`config.mk`:
```
export PLATFORM = asap7
export DESIGN_NAME = vmicro16_soc
export DESIGN_NICKNAME = d
export VERILOG_FILES = /design/src/rtl/vmicro16_soc.sv
export SDC_FILE = /design/constraint.sdc
export NUM_CORES = 1
export LEC_CHECK = 0
export BUFFER_PORTS_ARGS = -buffer_cell BUFx4_ASAP7_75t_R
export CORE_ASPECT_RATIO = 1.5
export CORE_MARGIN = 0.75
export CORE_UTILIZATION = 51
export CORNER = TC
export DETAILED_ROUTE_END_ITERATION = 8
export PLACE_DENSITY = 0.69
export RECOVER_POWER = 100
export SETUP_SLACK_MARGIN = 5.0
export SLEW_MARGIN = 10
export SYNTH_ARGS = -nofsm -noshare
export SYNTH_HDL_FRONTEND = slang
export SYNTH_SLANG_ARGS = --single-unit
export TNS_END_PERCENT = 100
```
`constraint.sdc`:
```
# times in ps, capacitances in fF
create_clock -name clk -period 935 [get_ports clk]
set_input_delay 187 -clock clk [delete_from_list [all_inputs] [get_ports clk]]
set_output_delay 187 -clock clk [all_outputs]
set_load 2 [all_outputs]
```
`src/rtl/vmicro16_soc.sv`:
```
// rtl/vmicro16_soc.sv - multi-core summation SoC with reduction, GPIO publish and sticky halt
module vmicro16_soc #(
  parameter int N_CORES    = 4,
  parameter int SUM_LAST   = 239,
  parameter int DATA_WIDTH = 16,
  parameter int GPIO_WIDTH = 8
) (
  input  logic                  clk,
  input  logic                  reset,
  output logic                  halt,
  output logic [GPIO_WIDTH-1:0] gpio1
);
  // One spare bit so v_k can step past SUM_LAST without wrapping.
  localparam int CW = $clog2(SUM_LAST + N_CORES) + 1;

  typedef enum logic [1:0] {S_RUN, S_REDUCE, S_DONE} state_t;

  state_t                  r_state;
  logic [CW-1:0]           r_v   [N_CORES];
  logic [DATA_WIDTH-1:0]   r_acc [N_CORES];
  logic [DATA_WIDTH-1:0]   r_result;
  logic                    r_halt;
  logic [GPIO_WIDTH-1:0]   r_gpio1;
  logic [N_CORES-1:0]      w_done;
  logic [DATA_WIDTH-1:0]   w_sum;

  always_comb begin
    w_sum  = '0;
    w_done = '0;
    for (int k = 0; k < N_CORES; k++) begin
      w_done[k] = (r_v[k] > CW'(SUM_LAST));
      w_sum     = w_sum + r_acc[k];
    end
  end

  always_ff @(posedge clk or posedge reset) begin
    if (reset) begin
      r_state  <= S_RUN;
      r_result <= '0;
      r_halt   <= 1'b0;
      r_gpio1  <= '0;
      for (int k = 0; k < N_CORES; k++) begin
        r_v[k]   <= CW'(k + 1);
        r_acc[k] <= '0;
      end
    end else begin
      case (r_state)
        S_RUN: begin
          for (int k = 0; k < N_CORES; k++) begin
            if (!w_done[k]) begin
              r_acc[k] <= r_acc[k] + DATA_WIDTH'(r_v[k]);
              r_v[k]   <= r_v[k] + CW'(N_CORES);
            end
          end
          // Completion is judged on values at the start of the cycle.
          if (&w_done) r_state <= S_REDUCE;
        end
        S_REDUCE: begin
          r_result <= w_sum;
          r_gpio1  <= w_sum[GPIO_WIDTH-1:0];
          r_halt   <= 1'b1;
          r_state  <= S_DONE;
        end
        default: r_state <= S_DONE;
      endcase
    end
  end

  assign halt  = r_halt;
  assign gpio1 = r_gpio1;
endmodule

```
==> results of run 1 <==
-- kinds of logic after synthesis --
kind of cell / Yosys count
buf+inv: 81
simple gates: 76
flops: 68
compound gates: 52
xor+xnor: 46
fa+ha+maj: 35
other cells: 1
-- metrics by stage --
stage / instances / power (mW)
floorplan: 426 / 0.0633
global placement: 522 / 0.0637
detailed placement: 522 / 0.0637
CTS: 537 / 0.126
global route: 537 / 0.130
finish: 537 / 0.126
-- flip-flops by register name, summed over array words and instances (netlist names) --
name     count
r_state      2
r_acc       29
gpio1        8
r_v         28
halt         1
-- area by class of cell --
cell class,instances,area (um2),area share [%]
inverters,72,3.15,4.85
tie cells,68,2.97,4.58
well taps,94,2.74,4.22
clock buffers,15,1.82,2.81
multi-input cells,209,27.3,42.1
flip-flops and latches,68,25.8,39.7
repair buffers,11,1.09,1.69
-- Yosys cell counts, drive strengths merged (2+ instances only) --
cell type  instances
INV               72
DFFASRHQN         68
XNOR2             35
FA                28
AND3              15
OA21              14
AO21              13
NAND2             13
AND2              12
AOI21             11
XOR2              11
BUF                9
NOR2               9
OR3                9
OAI21              8
MAJ                7
OR4                5
OR2                4
OR5                4
NAND3              2
NOR3               2
OA211              2
-- power groups by stage --
| stage | clock [mW] | combinational (mW) | sequential [mW] |
|---|---|---|---|
| after floorplan | 0 | 0.00330 | 0.0600 |
| after global placement | 0 | 0.00382 | 0.0599 |
| after detailed placement | 0 | 0.00385 | 0.0599 |
| after CTS | 0.0643 | 0.00385 | 0.0582 |
| after global routing | 0.0673 | 0.00425 | 0.0582 |
| final | 0.0635 | 0.00385 | 0.0582 |
-- metal layers --
layer  track usage, %  up-vias
M3               17.8      133
M2               16.0     1837
M5               2.19        0
M1                  -     1141
M6                  0        0
M4               1.96       14
M7                  0        -
-- critical path: stages, from the launching register on --
cell and delay [ps]:
DFFASRHQNx1 66, INVx1 26, FAx1 64, FAx1 103, NAND2x1 46, FAx1 31
INVx1 19, MAJx2 26, MAJx2 24, XNOR2x2 35, AO21x1 20
-- how the worst min path moves through the flow --
stage	from	to	cells after the start
5_1_grt	r_v[17]$_DFFE_PP0P_	r_v[17]$_DFFE_PP0P_	1
6_report	r_v[26]$_DFFE_PP0P_	r_v[26]$_DFFE_PP0P_	1
3_5_place_dp	r_v[26]$_DFFE_PP0P_	r_v[26]$_DFFE_PP0P_	1
3_3_place_gp	r_v[26]$_DFFE_PP0P_	r_v[26]$_DFFE_PP0P_	1
2_1_floorplan	r_v[17]$_DFFE_PP0P_	r_v[17]$_DFFE_PP0P_	1
4_1_cts	r_v[26]$_DFFE_PP0P_	r_v[26]$_DFFE_PP0P_	1
-- layout by cell type, fill, tap and decap left out, types with 8 or more instances in the layout --
| master | instances |
|---|---|
| NOR2x1 | 9 |
| AND3x1 | 15 |
| OAI21x1 | 8 |
| FAx1 | 28 |
| DFFASRHQNx1 | 68 |
| TIEHIx1 | 68 |
| BUFx4 | 19 |
| AND2x2 | 12 |
| XOR2x2 | 9 |
| INVx1 | 72 |
| XNOR2x1 | 8 |
| AO21x1 | 13 |
| NAND2x1 | 13 |
| OA21x2 | 14 |
| XNOR2x2 | 27 |
| AOI21x1 | 11 |
==> impl_metrics.json, run 1 <==
{
  "ys_seq_elements": 68,
  "postLayoutCoreUtil_pct": 59.2,
  "grt_pass1_wl_mm": 1.46,
  "drt-initial-drc-count": 70,
  "first_pass_iters": 4,
  "die_w_um": 10.2,
  "ys_seq_area_share_pct": 44.8,
  "critPathLaunch": "r_acc[34]$_DFFE_PP0P_",
  "antenna_cells": 0,
  "clk_pin_slew_worst_paths_ps": 21,
  "tightest_slew_ps": 300,
  "powerDensity_mw_per_mm2": 1940,
  "fin_tns_setup_ps": 0,
  "finalClockSkew_ps": 4.33,
  "cts_buffers": 9,
  "synth_largest_area_cell": "DFFASRHQNx1",
  "placed_area_um2": 63.3,
  "yosys.area_share.adder_pct": 11.5,
  "viasPerCell": 5.82,
  "rrSetupSlack_ps": 469,
  "insertion_delay_ps": 62,
  "endpoint": "gpio1[6]$_DFFE_PP0P_",
  "reg2regPathDepth": 10,
  "fin_area_um2": 64.9,
  "fin_crit_ps": 466,
  "setup_viol": 0,
  "syn_area_um2": 57.5,
  "async_reset_ff_share_pct": 100,
  "remaining_drc_errors": 0,
  "status": "finished clean",
  "reg2reg_to": "gpio1[6]$_DFFE_PP0P_",
  "wl_m4_um": 45,
  "cp.arrival_ps": 523,
  "netlist_instances": 359,
  "wl_m2_um": 288,
  "grt_max_degree": 69,
  "p_sw_share_pct": 25.3,
  "yosysTopAreaCellShare_pct": 44.8,
  "reg2reg_from": "r_acc[34]$_DFFE_PP0P_",
  "cts_buffer_depth": 2,
  "clkPwrFrac_pct": 50.6,
  "dr_total_vias": 3125,
  "hold_class": "flip-flop to flip-flop",
  "slew_headroom_pct": 6.30,
  "critPathMaxFanout": 4,
  "dieArea_um2": 148,
  "dieHeight_um": 14.5,
  "switchingPower_mw": 0.0318,
  "p_leak_nw": 55.1,
  "endpoint_kind": "flip-flop",
  "synth.top_cells.by_area": "DFFASRHQNx1, FAx1, XNOR2x2, INVx1, XOR2x2",
  "dp_hpwl_um": 668,
  "post-route-period-util_pct": 49.8,
  "core_area_um2": 110,
  "synth_comb_area_leader": "simple AND/OR/NAND/NOR gates",
  "synth_cell_types": 38,
  "overflow": 0,
  "path_class": "flip-flop to flip-flop",
  "syn_avg_cell_area_um2": 0.160,
  "layout.nets": 469,
  "cp-start-kind": "flip-flop",
  "cts_setup_buffers": 0,
  "initial_core_util_pct": 52.5,
  "grt_pass1_vias": 3139,
  "wl_um": 850,
  "root_buffer": "BUFx4",
  "num_io_pins": 11,
  "postCtsHoldBufs": 0,
  "report.final.slew_viol_count": 0,
  "finalHoldViolations": 0,
  "synth_compound_area_share_pct": 10.1,
  "ctsResizeCount": 0,
  "io_buffer_count": 10,
  "gp_routability_congestion": 0.575,
  "cp.required_ps": 992,
  "ant_nets": 0,
  "fillers": 558,
  "synthXorXnorAreaFrac_pct": 13.1,
  "synth_flop_cell": "DFFASRHQNx1",
  "rsz0062_at_grt": "false",
  "place_ws_ps": 470,
  "top_layer_used": "M5",
  "comb_power_share_pct": 3.1,
  "area_growth_pct": 12.8,
  "max_freq_mhz": 2150,
  "grt_util_all_layers_pct": 7.85,
  "drive_gt1_share_pct": 24.4,
  "synthSimpleGateAreaFrac_pct": 13.1,
  "yosysWarnings": 1,
  "cts_tree": "built",
  "num_rows": 47,
  "cell_internal_pwr_mw": 0.0937,
  "cts_htree_levels": 3,
  "layout_setup_ws_ps": 469,
  "wl_m3_um": 501,
  "cts_sinks": 68,
  "wl_per_cell_um": 1.58,
  "ir_worst_vdd_mv": 0.601,
  "hold_ws_ps": 52.9,
  "drv_cap": 0,
  "seqPwrFrac_pct": 46.4
}
(Power assumes the default switching activity.)
==> run 2, diff against run 1 <==
ABC_AREA = 1   (was default)
clock period = 440 ps   (was 935 ps; I/O delays follow)
==> run 2 against run 1 <==
Non-clock buffer count grew 4. The run now ends with max-slew violations unresolved. Clock-buffer cell count is 3 lower. Power grew 100%. Critical path depth shrank 1. Largest power group is now sequential cells.
==> impl_metrics.json, run 2 <==
{
  "status": "complete, but fails checks",
  "failed_checks": "max-slew violations",
  "drt-initial-drc-count": 84,
  "tightest_slew_ps": 349,
  "p_leak_nw": 54.0,
  "grt_max_degree": 42,
  "core_area_um2": 109,
  "initial_core_util_pct": 52.1,
  "ys_seq_area_share_pct": 45.4,
  "layout.nets": 493,
  "fin_tns_setup_ps": 0,
  "remaining_drc_errors": 0,
  "first_pass_iters": 4,
  "cpMaxStageDelayCell": "FAx1",
  "cts_tree": "built",
  "endpoint_kind": "flip-flop",
  "grt_pass1_wl_mm": 1.41,
  "clk_pin_slew_worst_paths_ps": 21,
  "ys_seq_elements": 68,
  "regMostFlops": "r_acc",
  "max_freq_mhz": 2360,
  "largest_register_ffs": 29,
  "insertion_delay_ps": 62,
  "hold_ws_ps": 55.6,
  "synth_flop_cell": "DFFASRHQNx1",
  "num_rows": 47,
  "setup_viol": 0,
  "yosys.cell_count.top_type": "INVx1",
  "cts_buffer_depth": 2,
  "async_reset_ff_share_pct": 100,
  "layout_common_cells": "INVx1, DFFASRHQNx1, TIEHIx1",
  "wl_um": 787,
  "cts_htree_levels": 3,
  "worst-path-buf-inv": 1,
  "dp_hpwl_um": 644,
  "die_w_um": 10.1,
  "drv_cap": 0,
  "rsz0062_at_grt": "false",
  "io_buffer_count": 10,
  "hold_class": "flip-flop to flip-flop",
  "postLayoutCoreUtil_pct": 59.7,
  "cp-start-kind": "flip-flop",
  "antenna_cells": 0,
  "grt_pass1_vias": 3180,
  "cts_setup_buffers": 0,
  "dieArea_um2": 146,
  "slew_headroom_pct": -8.99,
  "path_class": "flip-flop to flip-flop",
  "crit_family": "adder cells",
  "finalHoldViolations": 0,
  "synth_largest_area_cell": "DFFASRHQNx1",
  "overflow": 0,
  "viasPerCell": 5.46,
  "area_growth_pct": 14.5,
  "fin_area_um2": 65.0,
  "placed_area_um2": 63.7,
  "ant_nets": 0,
  "grt_util_all_layers_pct": 7.59,
  "ctsResizeCount": 0,
  "synth.top_cells.by_area": "DFFASRHQNx1, FAx1, XOR2x2, NOR2x1, INVx1",
  "cp.required_ps": 484,
  "ir_worst_vdd_mv": 1.22,
  "yosysTopAreaCellShare_pct": 45.4,
  "final_common_cell": "INVx1",
  "path_cells": "INVx1, FAx1, FAx1, NAND2x1, FAx1, NAND2x1, AOI22x1, XNOR2x2, AO21x1",
  "report.final.slew_viol_count": 42,
  "netlist_instances": 374,
  "syn_area_um2": 56.8,
  "dr_total_vias": 3053,
  "critPathMaxStageDelay_ps": 73,
  "postCtsHoldBufs": 0,
  "cts_buffers": 9,
  "synth_common_cells": "INVx1, DFFASRHQNx1, NOR2x1, XOR2x2, FAx1",
  "syn_avg_cell_area_um2": 0.152,
  "finalClockSkew_ps": 4.39,
  "cts_sinks": 68,
  "root_buffer": "BUFx4",
  "post-route-period-util_pct": 96.3,
  "gp_routability_congestion": 0.557,
  "powerDensity_mw_per_mm2": 3930,
  "crit_top_cell": "FAx1",
  "num_io_pins": 11,
  "drive_gt1_share_pct": 18.9,
  "critPathMaxFanout": 3,
  "fin_crit_ps": 424,
  "synth_cell_types": 29,
  "yosysWarnings": 1,
  "wl_per_cell_um": 1.41,
  "dieHeight_um": 14.4,
  "cp.arrival_ps": 467
}
run 2: through the flow:
step / std cells / total power, mW / setup WS, ps
after detailed placement: 545 / 0.136 / 23.7
final: 559 / 0.255 / 16.4
after global routing: 559 / 0.264 / 3.02
after global placement: 545 / 0.136 / 32.9
after floorplan: 441 / 0.134 / 13.1
after CTS: 558 / 0.258 / 20.2
run 2: final timing paths:
path / from / end / slack (ps) / depth (start not counted)
setup / recovery: r_acc[2]$_DFFE_PP0P_ / gpio1[6]$_DFFE_PP0P_ / 16 / 9
hold / removal: r_v[35]$_DFFE_PP0P_ / r_v[35]$_DFFE_PP0P_ / 56 / 1
setup reg to reg: r_acc[2]$_DFFE_PP0P_ / gpio1[6]$_DFFE_PP0P_ / 16 / 9
hold reg to reg: r_v[35]$_DFFE_PP0P_ / r_v[35]$_DFFE_PP0P_ / 56 / 1
max in group asynchronous: reset / r_acc[6]$_DFFE_PP0P_ / 153 / 3
min in group asynchronous: reset / halt$_DFFE_PP0P_ / 118 / 2
run 2: cell families after synthesis:
group	synth area share (%)
flip-flops	45.4
other	0.0770
XOR/XNOR	12.1
AO/OA/AOI/OAI	10.6
adder cells (fa/ha/maj)	10.3
buffers and inverters	6.98
AND/OR/NAND/NOR	14.5
run 2: area by class of cell:
class | count | area (um2)
inverters | 83 | 3.63
clock buffers | 12 | 1.50
tie cells | 68 | 2.97
well taps | 94 | 2.74
multi-input cells | 218 | 26.9
flip-flops and latches | 68 | 25.8
repair buffers | 15 | 1.41
clock inverters | 1 | 0.0729
fillers | 611 | 44.0
run 2: per-layer routing:
| metal | GRT usage (%) | wire (um) | up-vias |
|---|---|---|---|
| M3 | 17.2 | 465 | 73 |
| M2 | 15.2 | 268 | 1797 |
| M1 | - | - | 1169 |
| M4 | 1.94 | 37 | 14 |
| M5 | 2.40 | 16 | 0 |
| M6 | 0 | 0 | 0 |
| M7 | 0 | 0 | - |
run 2: worst register-to-register path, stage delays in order, from the launching register on:
cell and delay (ps):
DFFASRHQNx1 72, INVx1 23, FAx1 67, FAx1 73, NAND2x1 36, FAx1 32
NAND2x1 34, AOI22x1 16, XNOR2x2 35, AO21x1 17
run 2: report_power, final:
part           switching, mW  internal, mW
clock network         0.0594        0.0641
registers                  0         0.124
logic                0.00774      0.000363
total                 0.0672         0.188
==> run 3, diff against run 2 <==
ABC_AREA = 0   (was 1)
==> run 3 against run 2 <==
Sequential share of layout area decreased by 0.72 points. Power shrank 0.12%. Core utilization up 0.73 points. Clock-buffer cell count unchanged. First-iteration DRC count fell by 9.5%. The flow now finishes without violations. Highest routed layer unchanged. Sequential power barely moved. Combinational power grew 3.7%. Final cell count is 0.89% lower. Critical path type unchanged. Critical path depth is 1 higher. Die area is 1.2% higher. Via count increased by 5.6%.
==> impl_metrics.json, run 3 (synthesized netlist as in run 1, its figures left out) <==
{
  "dieArea_um2": 148,
  "cts_tree": "built",
  "wl_um": 870,
  "first_pass_iters": 3,
  "rrSetupSlack_ps": 16,
  "regMostFlops": "r_acc",
  "fin_crit_ps": 424,
  "postCtsHoldBufs": 0,
  "critPathMaxFanout": 4,
  "ir_worst_vdd_mv": 1.24,
  "drive_gt1_share_pct": 28.3,
  "layout_common_cells": "DFFASRHQNx1, TIEHIx1, INVx1",
  "layout.nets": 486,
  "viasPerCell": 5.82,
  "dpl.cell_count": 532,
  "dr_total_vias": 3224,
  "rsz0062_at_grt": "true",
  "fin_tns_setup_ps": 0,
  "wl_m3_um": 519,
  "hp-start": "r_v[26]$_DFFE_PP0P_",
  "holdPathStages": 1,
  "cts_buffers": 9,
  "drv_cap": 0,
  "num_rows": 47,
  "setup_viol": 0,
  "finalClockSkew_ps": 4.04,
  "endpoint_kind": "flip-flop",
  "grt_max_degree": 27,
  "dieHeight_um": 14.5,
  "area_growth_pct": 15.0,
  "die_w_um": 10.2,
  "reg2regPathDepth": 10,
  "grt_pass1_wl_mm": 1.51,
  "clk_pin_slew_worst_paths_ps": 21,
  "initial_core_util_pct": 52.5,
  "cts_sinks": 68,
  "insertion_delay_ps": 63,
  "p_leak_nw": 58.2,
  "path_class": "flip-flop to flip-flop",
  "cts_buffer_depth": 2,
  "grt_pass1_vias": 3208,
  "gp_routability_congestion": 0.556,
  "wl_m4_um": 43,
  "reg2reg_to": "gpio1[6]$_DFFE_PP0P_",
  "wl_m2_um": 287,
  "dp_hpwl_um": 701,
  "slew_headroom_pct": 38.0,
  "core_area_um2": 110,
  "drt-initial-drc-count": 76,
  "status": "finished clean",
  "stdcell_count": 554,
  "remaining_drc_errors": 0,
  "max_freq_mhz": 2360,
  "antenna_cells": 0,
  "largest_register_ffs": 29,
  "cp.arrival_ps": 470,
  "overflow": 0,
  "report.final.slew_viol_count": 0,
  "num_io_pins": 11,
  "min_to": "r_v[26]$_DFFE_PP0P_",
  "cp-start-kind": "flip-flop",
  "cts_htree_levels": 3,
  "io_buffer_count": 10,
  "powerDensity_mw_per_mm2": 3850,
  "post-route-period-util_pct": 96.4,
  "wl_per_cell_um": 1.57,
  "tightest_slew_ps": 198,
  "reg2reg_from": "r_acc[35]$_DFFE_PP0P_",
  "hold_class": "flip-flop to flip-flop",
  "finalHoldViolations": 0,
  "root_buffer": "BUFx4",
  "grt_util_all_layers_pct": 8.15,
  "ant_nets": 0,
  "cp.required_ps": 486
}
run 3: area by class of cell:
type | instances | area, um2
fill | 596 | 43.4
multi-input combinational | 209 | 27.3
sequential | 68 | 25.8
inverter | 72 | 3.22
tie | 68 | 2.97
tap | 94 | 2.74
timing repair buffer | 28 | 2.54
clock buffer | 12 | 1.37
clock inverter | 3 | 0.248
run 3: layer usage:
metal / track usage [%] / part of all wire (%) / vias to the layer above
M7: 0 / 0 / -
M6: 0 / 0 / 0
M5: 2.81 / 2.3 / 0
M4: 1.56 / 4.9 / 19
M3: 18.5 / 60 / 112
M2: 16.6 / 33 / 1923
M1: - / - / 1170
run 3: critical path, cell delays in order, from the launching register on:
cell	delay, ps
DFFASRHQNx1	70
INVx2	18
FAx1	41
INVx1	20
FAx1	89
FAx1	46
INVx1	17
MAJx2	31
MAJx2	28
XNOR2x2	29
AO21x1	18
run 3: power by group:
part	internal, mW	switching, mW	total (mW)
clock network	0.0590	0.0642	0.123
logic	0.000480	0.00791	0.00844
registers	0.123	0	0.123
run 3: metrics by stage:
stage                     utilization (%)  hold WS [ps]  cell area [um2]  power [mW]  setup WS, ps
after floorplan                         -          50.9             60.5       0.134          8.16
after global placement               58.5          53.3             64.2       0.135        -0.241
after detailed placement             58.5          54.4             64.2       0.136         -3.41
after CTS                            60.3          50.5             66.1       0.257          9.57
after global routing                 60.4          56.6             66.2       0.265          1.06
final                                60.4          53.4             66.2       0.255          15.8
run 3: timing repair:
item                                    CTS  global route
setup buffers                             3             4
pin swaps                                 3             5
endpoints found under the setup margin    2             1
cloned                                    0             0
gates resized for setup                   1             4
run 3: worst max-delay path by stage:
stage                          startpoint              endpoint  slack (ps)
floorplan           r_acc[34]$_DFFE_PP0P_  gpio1[6]$_DFFE_PP0P_           8
global placement     r_acc[4]$_DFFE_PP0P_  gpio1[7]$_DFFE_PP0P_        -0.2
detailed placement   r_acc[4]$_DFFE_PP0P_  gpio1[7]$_DFFE_PP0P_          -3
CTS                  r_acc[2]$_DFFE_PP0P_  gpio1[6]$_DFFE_PP0P_          10
global route        r_acc[35]$_DFFE_PP0P_  gpio1[6]$_DFFE_PP0P_           1
finish              r_acc[35]$_DFFE_PP0P_  gpio1[6]$_DFFE_PP0P_          16
